### src/rtl/fsm_cmd_arbiter.sv
// Round-robin arbiter that time-shares the command input of one FSM among NUM_REQ requesters.
// One command is in flight at a time: hold on fsm_in, settle, sample fsm_out, return it.
module fsm_cmd_arbiter #(
    parameter int                   NUM_REQ       = 4,
    parameter int                   CMD_WIDTH     = 2,
    parameter int                   OUT_WIDTH     = 2,
    parameter logic [CMD_WIDTH-1:0] IDLE_CMD      = 2'h3,
    parameter int                   HOLD_CYCLES   = 1,
    parameter int                   SETTLE_CYCLES = 1
) (
    input  logic                         clk,
    input  logic                         rst_n,
    input  logic [NUM_REQ-1:0]           req_valid,
    input  logic [NUM_REQ*CMD_WIDTH-1:0] req_cmd,
    output logic [NUM_REQ-1:0]           req_ready,
    output logic [CMD_WIDTH-1:0]         fsm_in,
    input  logic [OUT_WIDTH-1:0]         fsm_out,
    output logic                         rsp_valid,
    output logic [$clog2(NUM_REQ)-1:0]   rsp_id,
    output logic [OUT_WIDTH-1:0]         rsp_data,
    input  logic                         rsp_ready,
    output logic                         busy
);

    localparam int ID_W    = $clog2(NUM_REQ);
    localparam int CNT_MAX = (HOLD_CYCLES > SETTLE_CYCLES) ? HOLD_CYCLES : SETTLE_CYCLES;
    localparam int CNT_W   = $clog2(CNT_MAX + 1);

    localparam logic [CNT_W-1:0] HOLD_LOAD   = CNT_W'(HOLD_CYCLES - 1);
    localparam logic [CNT_W-1:0] SETTLE_LOAD = CNT_W'(SETTLE_CYCLES - 1);
    localparam logic [ID_W:0]    NUM_REQ_W   = (ID_W + 1)'(NUM_REQ);
    localparam logic [ID_W-1:0]  LAST_ID     = ID_W'(NUM_REQ - 1);

    // Handshakes: a transfer happens in a cycle where valid and ready are both high.
    // req_ready is only ever raised in IDLE; rsp_valid holds with stable id/data until rsp_ready.
    typedef enum logic [1:0] {
        IDLE   = 2'd0,
        ISSUE  = 2'd1,
        SETTLE = 2'd2,
        RESP   = 2'd3
    } state_t;

    state_t           state;
    state_t           state_nxt;
    logic [CNT_W-1:0] cnt;
    logic [CNT_W-1:0] cnt_nxt;
    logic [ID_W-1:0]  rr_ptr;
    logic [ID_W-1:0]  rr_ptr_nxt;
    logic [ID_W-1:0]  win_id;
    logic [ID_W:0]    scan_idx;
    logic             win_found;
    logic             accept;
    logic             hold_done;
    logic             capture;

    // Scan upward from rr_ptr, wrapping modulo NUM_REQ; first valid requester wins.
    always_comb begin
        win_found = 1'b0;
        win_id    = '0;
        scan_idx  = '0;
        for (int k = 0; k < NUM_REQ; k++) begin
            scan_idx = {1'b0, rr_ptr} + (ID_W + 1)'(k);
            if (scan_idx >= NUM_REQ_W) begin
                scan_idx = scan_idx - NUM_REQ_W;
            end
            if (!win_found && req_valid[scan_idx[ID_W-1:0]]) begin
                win_found = 1'b1;
                win_id    = scan_idx[ID_W-1:0];
            end
        end
    end

    assign accept     = (state == IDLE) && win_found;
    assign rr_ptr_nxt = (win_id == LAST_ID) ? '0 : win_id + ID_W'(1);

    always_comb begin
        req_ready = '0;
        if (accept && rst_n) begin
            req_ready[win_id] = 1'b1;
        end
    end

    always_comb begin
        state_nxt = state;
        cnt_nxt   = cnt;
        hold_done = 1'b0;
        capture   = 1'b0;
        case (state)
            IDLE: begin
                if (win_found) begin
                    state_nxt = ISSUE;
                    cnt_nxt   = HOLD_LOAD;
                end
            end
            ISSUE: begin
                if (cnt == '0) begin
                    state_nxt = SETTLE;
                    cnt_nxt   = SETTLE_LOAD;
                    hold_done = 1'b1;
                end else begin
                    cnt_nxt = cnt - CNT_W'(1);
                end
            end
            SETTLE: begin
                if (cnt == '0) begin
                    state_nxt = RESP;
                    capture   = 1'b1;
                end else begin
                    cnt_nxt = cnt - CNT_W'(1);
                end
            end
            RESP: begin
                if (rsp_ready) begin
                    state_nxt = IDLE;
                end
            end
            default: state_nxt = IDLE;
        endcase
    end

    always_ff @(posedge clk or negedge rst_n) begin
        if (!rst_n) begin
            state <= IDLE;
            cnt   <= '0;
        end else begin
            state <= state_nxt;
            cnt   <= cnt_nxt;
        end
    end

    // fsm_in doubles as the command latch: loaded on accept, parked at IDLE_CMD after the hold.
    always_ff @(posedge clk or negedge rst_n) begin
        if (!rst_n) begin
            rr_ptr   <= '0;
            fsm_in   <= IDLE_CMD;
            rsp_id   <= '0;
            rsp_data <= '0;
        end else begin
            if (accept) begin
                fsm_in <= req_cmd[win_id*CMD_WIDTH +: CMD_WIDTH];
                rsp_id <= win_id;
                rr_ptr <= rr_ptr_nxt;
            end
            if (hold_done) begin
                fsm_in <= IDLE_CMD;
            end
            if (capture) begin
                rsp_data <= fsm_out;
            end
        end
    end

    assign rsp_valid = (state == RESP);
    assign busy      = (state != IDLE);

endmodule

### config.mk
export PLATFORM = ihp-sg13g2
export DESIGN_NAME = fsm_cmd_arbiter
export DESIGN_NICKNAME = d
export VERILOG_FILES = /design/src/rtl/fsm_cmd_arbiter.sv
export SDC_FILE = /design/constraint.sdc
export NUM_CORES = 1
export LEC_CHECK = 0
export CORE_AREA = 35 35 98 101
export DETAILED_ROUTE_END_ITERATION = 16
export DIE_AREA = 0 0 133 136
export DONT_BUFFER_PORTS = 1
export PLACE_DENSITY_LB_ADDON = 0.2
export SLEW_MARGIN = 0
export SYNTH_ARGS = -nofsm -noshare
export SYNTH_HDL_FRONTEND = slang
export SYNTH_SLANG_ARGS = --single-unit
### constraint.sdc
create_clock -name clk -period 1.2 [get_ports clk]
set_clock_uncertainty 0.05 [all_clocks]
set_input_delay 0.18 -clock clk [delete_from_list [all_inputs] [get_ports clk]]
set_output_delay 0.18 -clock clk [all_outputs]
set_load 0.05 [all_outputs]
==> results of run 1 <==
critical path, delay by kind of cell, from the launching register on:
kind | cells | cell delay (ps)
AND/OR/NAND/NOR | 4 | 410
flip-flops | 1 | 210
multiplexers | 1 | 140
buffers and inverters | 1 | 100
per-layer routing:
metal   global-route usage, %  part of all wire, %
Metal3                   5.00                   55
Metal5                      0                    0
Metal4                      0                    0
Metal2                   5.17                   45
logic make-up after synthesis:
kind of cell | after synthesis | synth area share (%)
AND/OR/NAND/NOR | 34 | 29.3
flip-flops | 10 | 43.7
buffers and inverters | 8 | 4.21
AO/OA/AOI/OAI | 17 | 15.0
XOR/XNOR | 1 | 1.29
multiplexers | 4 | 6.47
cells in the final DEF (no fill, tap or decap):
cell	count
o21ai_1	7
nand3_1	1
or3_2	1
and2_1	1
nor4_1	1
mux2_1	4
nand2b_2	3
nand3b_1	4
nor2_2	6
nor2b_2	1
dfrbpq_1	7
a221oi_1	1
nand4_1	4
nand2_1	3
nor4_2	1
xnor2_1	1
or4_1	1
nand2_2	1
inv_1	7
buf_2	5
nor2_1	4
dfrbpq_2	3
or2_1	1
nor2b_1	1
a21oi_1	6
buf_8	4
buf_1	12
a22oi_1	1
a21o_1	2
Yosys cell counts, types with 2 or more instances:
| library cell | n | share of area (%) |
|---|---|---|
| nor2b_1 | 2 | 1.6 |
| mux2_1 | 4 | 6.5 |
| nor4_1 | 2 | 1.9 |
| o21ai_1 | 7 | 5.7 |
| a21oi_1 | 6 | 4.9 |
| nand4_1 | 4 | 3.9 |
| a21o_1 | 2 | 2.3 |
| nand2b_1 | 2 | 1.6 |
| inv_1 | 7 | 3.4 |
| nand3b_1 | 4 | 4.5 |
| dfrbpq_1 | 10 | 44 |
| nor2_1 | 10 | 6.5 |
| nand2_1 | 3 | 1.9 |
worst max path at each step:
stage | from | endpoint | cells after the start
after floorplan | rr_ptr[1] | req_ready[0] | 4
after global placement | state[0] | fsm_in[1] | 6
after detailed placement | state[0] | fsm_in[1] | 6
after CTS | rr_ptr[1] | req_ready[2] | 6
after global routing | rr_ptr[1] | req_ready[1] | 6
final | rr_ptr[1] | req_ready[3] | 6
report_power, final:
part           internal (W)  total, W  switching [W]
registers          0.000677  0.000858       0.000182
logic              0.000232  0.000587       0.000356
clock network     0.0000499  0.000123      0.0000734
total              0.000958   0.00157       0.000611
through the flow:
step,power [W],TNS [ps],hold WS [ps]
2_1_floorplan,0.00125,-241,204
3_3_place_gp,0.00142,0,210
3_5_place_dp,0.00142,0,209
4_1_cts,0.00157,-284,34.1
5_1_grt,0.00167,-444,22.6
6_report,0.00157,-137,37.1
registers in the layout, summed over array words and instances (netlist names):
signal and cells:
fsm_in 2, rr_ptr 2, rsp_id 2, state 2, rsp_data 2
timing repair:
item / 4_1_cts / 5_1_grt
hold buffers: 0 / 0
setup buffers: 1 / 1
gates resized for setup: 6 / 7
endpoints found under the setup margin: 4 / 4
pin swaps: 2 / 1
cell type report:
class	count	share of cell area [%]
Clock buffer	3	1.96
Inverter	7	2.74
Multi-Input combinational cell	56	45.4
Sequential cell	10	35.6
Timing Repair Buffer	18	14.3
==> run metrics, run 1 <==
clk buf depth=2; Congestion Overflow GR=0; net count after synthesis=91; Post-Syn Area per Cell=15.2 um^2; multi-input combinational cell area=631 um^2; Fin. Hold Viols=0; Vias=601; worst-path cell chain=mux2_1 -> nor2b_2 -> or3_2 -> or2_1 -> nor2_2 -> buf_8; fin util=36.6%; Metal3 WL post-DR=1770 um; reg-to-reg startpoint=rr_ptr[1]; Worst setup SP type=flop; setup violators final=4; num rows=16; Synth Cell Area=0.00112 mm^2; DRC=0; Die X=133 um; R2R depth=8; Slew Limit Fails=0; Max H-tree Level=1; WP data arrival=1030 ps; Final ANT Viol Nets=0; status=complete, but fails checks; drt wl/cell=33.9 um; CTS Sinks=10; routed wl Metal4=0 um; number of synthesized register bits=10; fin cells=94; Inserted Diodes=0; fmax=791 MHz; terminus of the critical flop-to-flop path=fsm_in[1]; Synth Instances=74; die area=0.0181 mm^2; synth warn=1; maxcap violations=0; Peak VDD IR=0.00469 V; Via density=6.39; Die Y=136 um; Layout area overhead=24.1%; crit share post-route=105%; largest net degree at the start of global routing=12; Worst Hold Class=in -> reg; vias in the first global route=648; placed insts=89; clk slew on worst S/H paths=60 ps; leakage=156 nW; WHS Path Cells=1; global-route wire length before repair=4820 um; GPL Wtd Cong=0.507; ys flop type=dfrbpq_1; DP Wirelength=2770 um; Critical Path Sink Type=primary output; Pwr Density=1130 mW/mm^2; Tap Count=0; IO buf count=0; max-fanout violation count=0; Placement Setup Slack=75.8 ps; Worst-Skew Late Latency=160 ps; critical path required time=970 ps; Max stage delay on crit path=210 ps; worst hold path endpoint=state[1]; initial antenna violation count=0; Seq/Total Area, Yosys=43.7%; cts bufs inserted=3; initial core utilization=29.5%; hold_sp=rsp_ready; clock tree root buffer cell=buf_2; CP Class=reg -> out; wl on Metal2=1420 um; Final Instance Area=0.00139 mm^2; drt first pass iters=3; final WL=3190 um; dpl cell area=0.00130 mm^2; Period minus WS final=1260 ps; # fillers=256; register area=495 um^2; worst setup margin=-64.2 ps; RSZ-0062 raised after global routing=true; slowest CP cell=dfrbpq_2; CORE AREA=0.00380 mm^2; Max-Slew Margin vs Limit=90.3%; CP max FO=4; num ports=29; total track usage=2.55%; Post-layout nets=113; Worst-Margin Slew=244 ps; synth unique cells=24; Iter 0 DRT Violations=21; CTS tree=built; proportion of layout cells with a drive suffix above 1=26.6%; failing checks=setup timing; flop-to-flop setup slack=90 ps
No activity file was read; power rests on OpenSTA's default activity.
==> run 2, diff against run 1 <==
--- a/config.mk
+++ b/config.mk
@@ -6,10 +6,12 @@
 export NUM_CORES = 1
 export LEC_CHECK = 0
 export CORE_AREA = 35 35 98 101
+export CTS_BUF_LIST = sg13g2_buf_4 sg13g2_buf_8
 export DETAILED_ROUTE_END_ITERATION = 16
 export DIE_AREA = 0 0 133 136
 export DONT_BUFFER_PORTS = 1
 export PLACE_DENSITY_LB_ADDON = 0.2
+export REMOVE_ABC_BUFFERS = 1
 export SLEW_MARGIN = 0
 export SYNTH_ARGS = -nofsm -noshare
 export SYNTH_HDL_FRONTEND = slang
==> run metrics, run 2 (synthesized netlist as in run 1, its figures left out) <==
status=complete, but fails checks; failing checks=setup timing; largest net degree at the start of global routing=12 (unchanged); hold slack=36.8 ps (-0.350 ps); reg-to-reg startpoint=rr_ptr[1]; clk slew on worst S/H paths=40 ps (-20 ps); terminus of the critical flop-to-flop path=fsm_in[0]; setup violators final=4 (unchanged); initial antenna violation count=0 (unchanged); global-route wire length before repair=4510 um (-6.6%); drt wl/cell=31.4 um (-7.4%); flop-to-flop setup slack=40 ps (-50 ps); Die Y=136 um (unchanged); Layout area overhead=27.7%; crit share post-route=104% (-1.2 points); Worst-Margin Slew=249 ps (+4.76 ps); Pwr Density=1140 mW/mm^2 (+0.71%); max-fanout violation count=0 (unchanged); total track usage=2.36% (-0.18 points); Congestion Overflow GR=0 (unchanged); Via density=6.05 (-5.4%); leakage=157 nW (+0.29%); maxcap violations=0 (unchanged); RSZ-0062 raised after global routing=true; WP data arrival=1020 ps (about the same); CP max FO=4 (unchanged); cts bufs inserted=3 (unchanged); die area=0.0181 mm^2 (unchanged); DP Wirelength=2650 um (-4.5%); commonest non-fill, non-tap cells in the layout=buf_1, dfrbpq_1, inv_1, nor2_2, o21ai_1; switching share of power=37.7% (-1.2 points); hold_sp=rsp_ready; Period minus WS final=1250 ps (-14.0 ps); GPL Wtd Cong=0.499 (-1.6%); Hold-fix buffers, CTS=0 (unchanged); Iter 0 DRT Violations=8 (-62%); worst-path cell chain=mux2_1 -> nor2b_2 -> or3_2 -> or2_1 -> nor2_2 -> buf_8; routed wl Metal4=7 um (+7 um); Post-layout nets=118 (+4.4%); wl on Metal2=1460 um (+2.5%); Final ANT Viol Nets=0 (unchanged); fmax=800 MHz (+1.1%); P_int=0.00101 W (+5.7%); drt first pass iters=4 (+1); Critical Path Sink Type=primary output; fin util=37.6% (+1.0 points); most common cell after layout, fill and taps aside=buf_1; critical path required time=970 ps (about the same); final WL=3110 um (-2.4%); Flop pwr share=52.9% (-1.8 points); Max stage delay on crit path=200 ps (about the same); Levels on crit path=6 (unchanged); proportion of layout cells with a drive suffix above 1=22.2% (-4.4 points); CTS tree=built; DRC=0 (unchanged); # fillers=250 (-2.3%); CTS Sinks=10 (unchanged); num rows=16 (unchanged); Metal3 WL post-DR=1650 um (-6.9%); clk buf depth=2 (unchanged); Comb pwr share=37.3% (about the same); CORE AREA=0.00380 mm^2 (unchanged); Vias=599 (-0.33%); Crit path buffers/inverters=1 (unchanged); Slew Limit Fails=0 (unchanged); initial core utilization=29.5% (unchanged); Switching Power=0.000613 W (+0.37%); num ports=29 (unchanged); CP Class=reg -> out; Final Power=0.00163 W (+3.6%); worst setup margin=-50.2 ps (+14.0 ps); slowest CP cell=dfrbpq_2; Max H-tree Level=1 (unchanged); Clk pwr share=9.8% (+1.9 points); IO buf count=0 (unchanged); Inserted Diodes=0 (unchanged); WHS Path Cells=1 (unchanged); worst hold path endpoint=state[0]; Worst-Skew Late Latency=160 ps (about the same); Tap Count=0 (unchanged); CP delay by family, top=simple AND/OR/NAND/NOR gates; R2R depth=8 (unchanged); Worst setup SP type=flop; clock tree root buffer cell=buf_4; Fin. Hold Viols=0 (unchanged); vias in the first global route=659 (+1.7%); Max-Slew Margin vs Limit=90.1% (-0.19 points); Peak VDD IR=0.00758 V (+62%); Die X=133 um (unchanged); Worst Hold Class=in -> reg
run 2: worst register-to-register path: stages, from the launching register on:
cell and delay (ps):
dfrbpq_2 200, mux2_1 140, nor2b_2 40, buf_1 70, buf_1 70, nor4_1 190
buf_1 130, nand3b_1 90, nand3_1 60
run 2: through the flow:
stage               setup WS (ps)  std cells  cell area, um^2  TNS [ps]
detailed placement           36.8         88             1290         0
global placement             54.5         88             1290         0
global route                 -105         99             1430      -540
finish                      -50.2         99             1430      -144
floorplan                   -83.3         73             1110      -306
CTS                         -55.3         99             1430      -124
run 2: worst max-delay path by stage:
stage	start	end	slack, ps
final	rr_ptr[1]	req_ready[3]	-50
after global routing	rr_ptr[1]	req_ready[1]	-110
after global placement	rr_ptr[1]	req_ready[3]	50
after floorplan	rr_ptr[1]	req_ready[0]	-80
after CTS	rr_ptr[1]	req_ready[1]	-60
after detailed placement	rr_ptr[1]	fsm_in[0]	40
run 2: layout make-up:
class | count | area, um^2 | share of cell area, %
clock buffer | 3 | 43.5 | 3.04
inverter | 7 | 38.1 | 2.66
timing repair buffer | 23 | 234 | 16.3
multi-input combinational | 56 | 624 | 43.6
sequential | 10 | 492 | 34.3
run 2: metal layers:
layer | vias to the layer above | GRT usage [%] | share of wire (%)
Metal1 | 320 | - | -
Metal2 | 273 | 4.67 | 47
Metal3 | 6 | 4.75 | 53
Metal4 | 0 | 0 | 0.22
Metal5 | - | 0 | 0
run 2: power by group through the flow:
stage	logic (W)	registers [W]	clock network (W)
finish	0.000606	0.000860	0.000160
global route	0.000672	0.000878	0.000177
CTS	0.000608	0.000866	0.000164
detailed placement	0.000542	0.000871	0
global placement	0.000540	0.000864	0
floorplan	0.000410	0.000834	0
run 2: timing repair:
action,in CTS,in global routing
endpoints found under the setup margin,4,6
setup buffers,8,0
pin swaps,3,0
resized for setup,10,1
endpoints found under the hold margin,0,0
==> run 3, diff against run 2 <==
--- a/config.mk
+++ b/config.mk
@@ -6,7 +6,6 @@
 export NUM_CORES = 1
 export LEC_CHECK = 0
 export CORE_AREA = 35 35 98 101
-export CTS_BUF_LIST = sg13g2_buf_4 sg13g2_buf_8
 export DETAILED_ROUTE_END_ITERATION = 16
 export DIE_AREA = 0 0 133 136
 export DONT_BUFFER_PORTS = 1
==> run metrics, run 3 (synthesized netlist as in run 1, its figures left out) <==
status=complete, but fails checks; failing checks=setup timing; Fin. Hold Viols=0 (unchanged); proportion of layout cells with a drive suffix above 1=23.0% (+0.78 points); most common cell after layout, fill and taps aside=buf_1; CTS Sinks=10 (unchanged); Worst setup SP type=flop; setup_tns=-99.0 ps (+44.8 ps); Final ANT Viol Nets=0 (unchanged); die area=0.0181 mm^2 (unchanged); Period minus WS final=1250 ps (-0.370 ps); flop-to-flop setup slack=40 ps (about the same); Worst-Margin Slew=249 ps (-0.0482 ps); Comb pwr share=38.4% (+1.1 points); clk slew on worst S/H paths=60 ps (+20 ps); Max-Slew Margin vs Limit=90.1% (about the same); drt first pass iters=4 (unchanged); terminus of the critical flop-to-flop path=fsm_in[0]; Layout area overhead=27.0%; initial antenna violation count=0 (unchanged); Max H-tree Level=1 (unchanged); setup violators final=2 (-2); GPL Wtd Cong=0.499 (unchanged); Die X=133 um (unchanged); CP max FO=3 (-1); clk buf depth=2 (unchanged); Crit. Startpoint=rr_ptr[1]; IO buf count=0 (unchanged); CP endpoint=req_ready[1]; Post-layout nets=119 (+0.85%); DRC=0 (unchanged); Inserted Diodes=0 (unchanged); cts bufs inserted=3 (unchanged); crit share post-route=104% (about the same); initial core utilization=29.5% (unchanged); Flop pwr share=54.3% (+1.4 points); Clk pwr share=7.3% (-2.5 points); DP Wirelength=2650 um (unchanged); Vias=610 (+1.8%); R2R depth=8 (unchanged); Via density=6.10 (+0.82%); Worst Hold Class=in -> reg; leakage=157 nW (-0.21%); switching share of power=38.6% (+0.90 points); global-route wire length before repair=4540 um (+0.80%); CP Class=reg -> out; Peak VDD IR=0.00650 V (-14%); num rows=16 (unchanged); RSZ-0062 raised after global routing=true; final WL=3120 um (+0.13%); Hold-fix buffers, CTS=0 (unchanged); Congestion Overflow GR=0 (unchanged); Die Y=136 um (unchanged); reg-to-reg startpoint=rr_ptr[1]; largest net degree at the start of global routing=12 (unchanged); critical path required time=970 ps (about the same); num ports=29 (unchanged); vias in the first global route=665 (+0.91%); P_int=0.000970 W (-4.1%); clock tree root buffer cell=buf_2; drt wl/cell=31.2 um (-0.87%); Worst-Skew Late Latency=160 ps (about the same); commonest non-fill, non-tap cells in the layout=buf_1, dfrbpq_1, inv_1, nor2_2, o21ai_1; Iter 0 DRT Violations=12 (+4); maxcap violations=0 (unchanged); Critical Path Sink Type=primary output; CTS tree=built; multi-input combinational cell area=624 um^2 (unchanged); Tap Count=0 (unchanged); Pwr Density=1110 mW/mm^2 (-2.3%); # fillers=251 (+0.40%); worst setup margin=-49.9 ps (+0.370 ps); register area=494 um^2 (+0.37%); total track usage=2.38% (+0.017 points); WP data arrival=1020 ps (about the same); fin util=37.5% (-0.19 points); CORE AREA=0.00380 mm^2 (unchanged); Slew Limit Fails=0 (unchanged); Switching Power=0.000611 W (-0.44%); max-fanout violation count=0 (unchanged); fmax=800 MHz (about the same)
-- run 3: cell types whose count changed in the layout (fill, tap and decap cells not counted) --
cell	delta
buf_4	-3
dfrbpq_1	-1
buf_2	+3
buf_1	+1
dfrbpq_2	+1
-- run 3: power by group through the flow --
stage	registers (W)	clock network, W	logic, W
3_3_place_gp	0.000864	0	0.000540
5_1_grt	0.000875	0.000133	0.000676
6_report	0.000859	0.000115	0.000608
2_1_floorplan	0.000834	0	0.000410
3_5_place_dp	0.000871	0	0.000542
4_1_cts	0.000862	0.000120	0.000612
-- run 3: worst min-delay path by stage --
stage | end | cells past startpoint | from | slack (ps)
finish | state[0] | 1 | rsp_ready | 40
CTS | state[0] | 1 | rsp_ready | 30
global route | state[0] | 1 | rsp_ready | 20
detailed placement | state[0] | 1 | rsp_ready | 210
global placement | state[0] | 1 | rsp_ready | 210
floorplan | state[0] | 1 | rsp_ready | 200
-- run 3: per-layer routing --
metal   vias to the layer above  wire length [um]  global-route usage [%]  part of all wire (%)
Metal1                      322                 -                       -                     -
Metal2                      282              1440                    4.74                    46
Metal3                        6              1660                    4.75                    53
Metal4                        0                21                       0                  0.67
Metal5                        -                 0                       0                     0
-- run 3: repair_timing --
item,CTS,global route
resized for setup,10,2
pin swaps,3,0
setup buffers,9,0
endpoints found under the setup margin,4,6
-- run 3: through the flow --
stage                     total power [W]  setup slack [ps]  instances  instance area, um^2  hold slack (ps)
after floorplan                   0.00124             -83.3         73                 1110              204
after global placement            0.00140              54.5         88                 1290              207
after detailed placement          0.00141              36.8         88                 1290              209
after CTS                         0.00159             -54.0        100                 1420             32.0
after global routing              0.00168              -118        100                 1420             23.0
final                             0.00158             -49.9        100                 1420             41.8
-- run 3: final cells by class --
class	count	share of cell area, %
clock buffers	3	1.91
inverters	7	2.68
multi-input cells	56	43.8
flip-flops and latches	10	34.6
repair buffers	24	16.9
-- run 3: worst max-delay path, stage by stage, from the launching register on --
cell and delay, ps:
dfrbpq_2 210, mux2_1 140, nor2b_2 30, or3_2 180, or2_1 140, nor2_2 70
buf_8 100
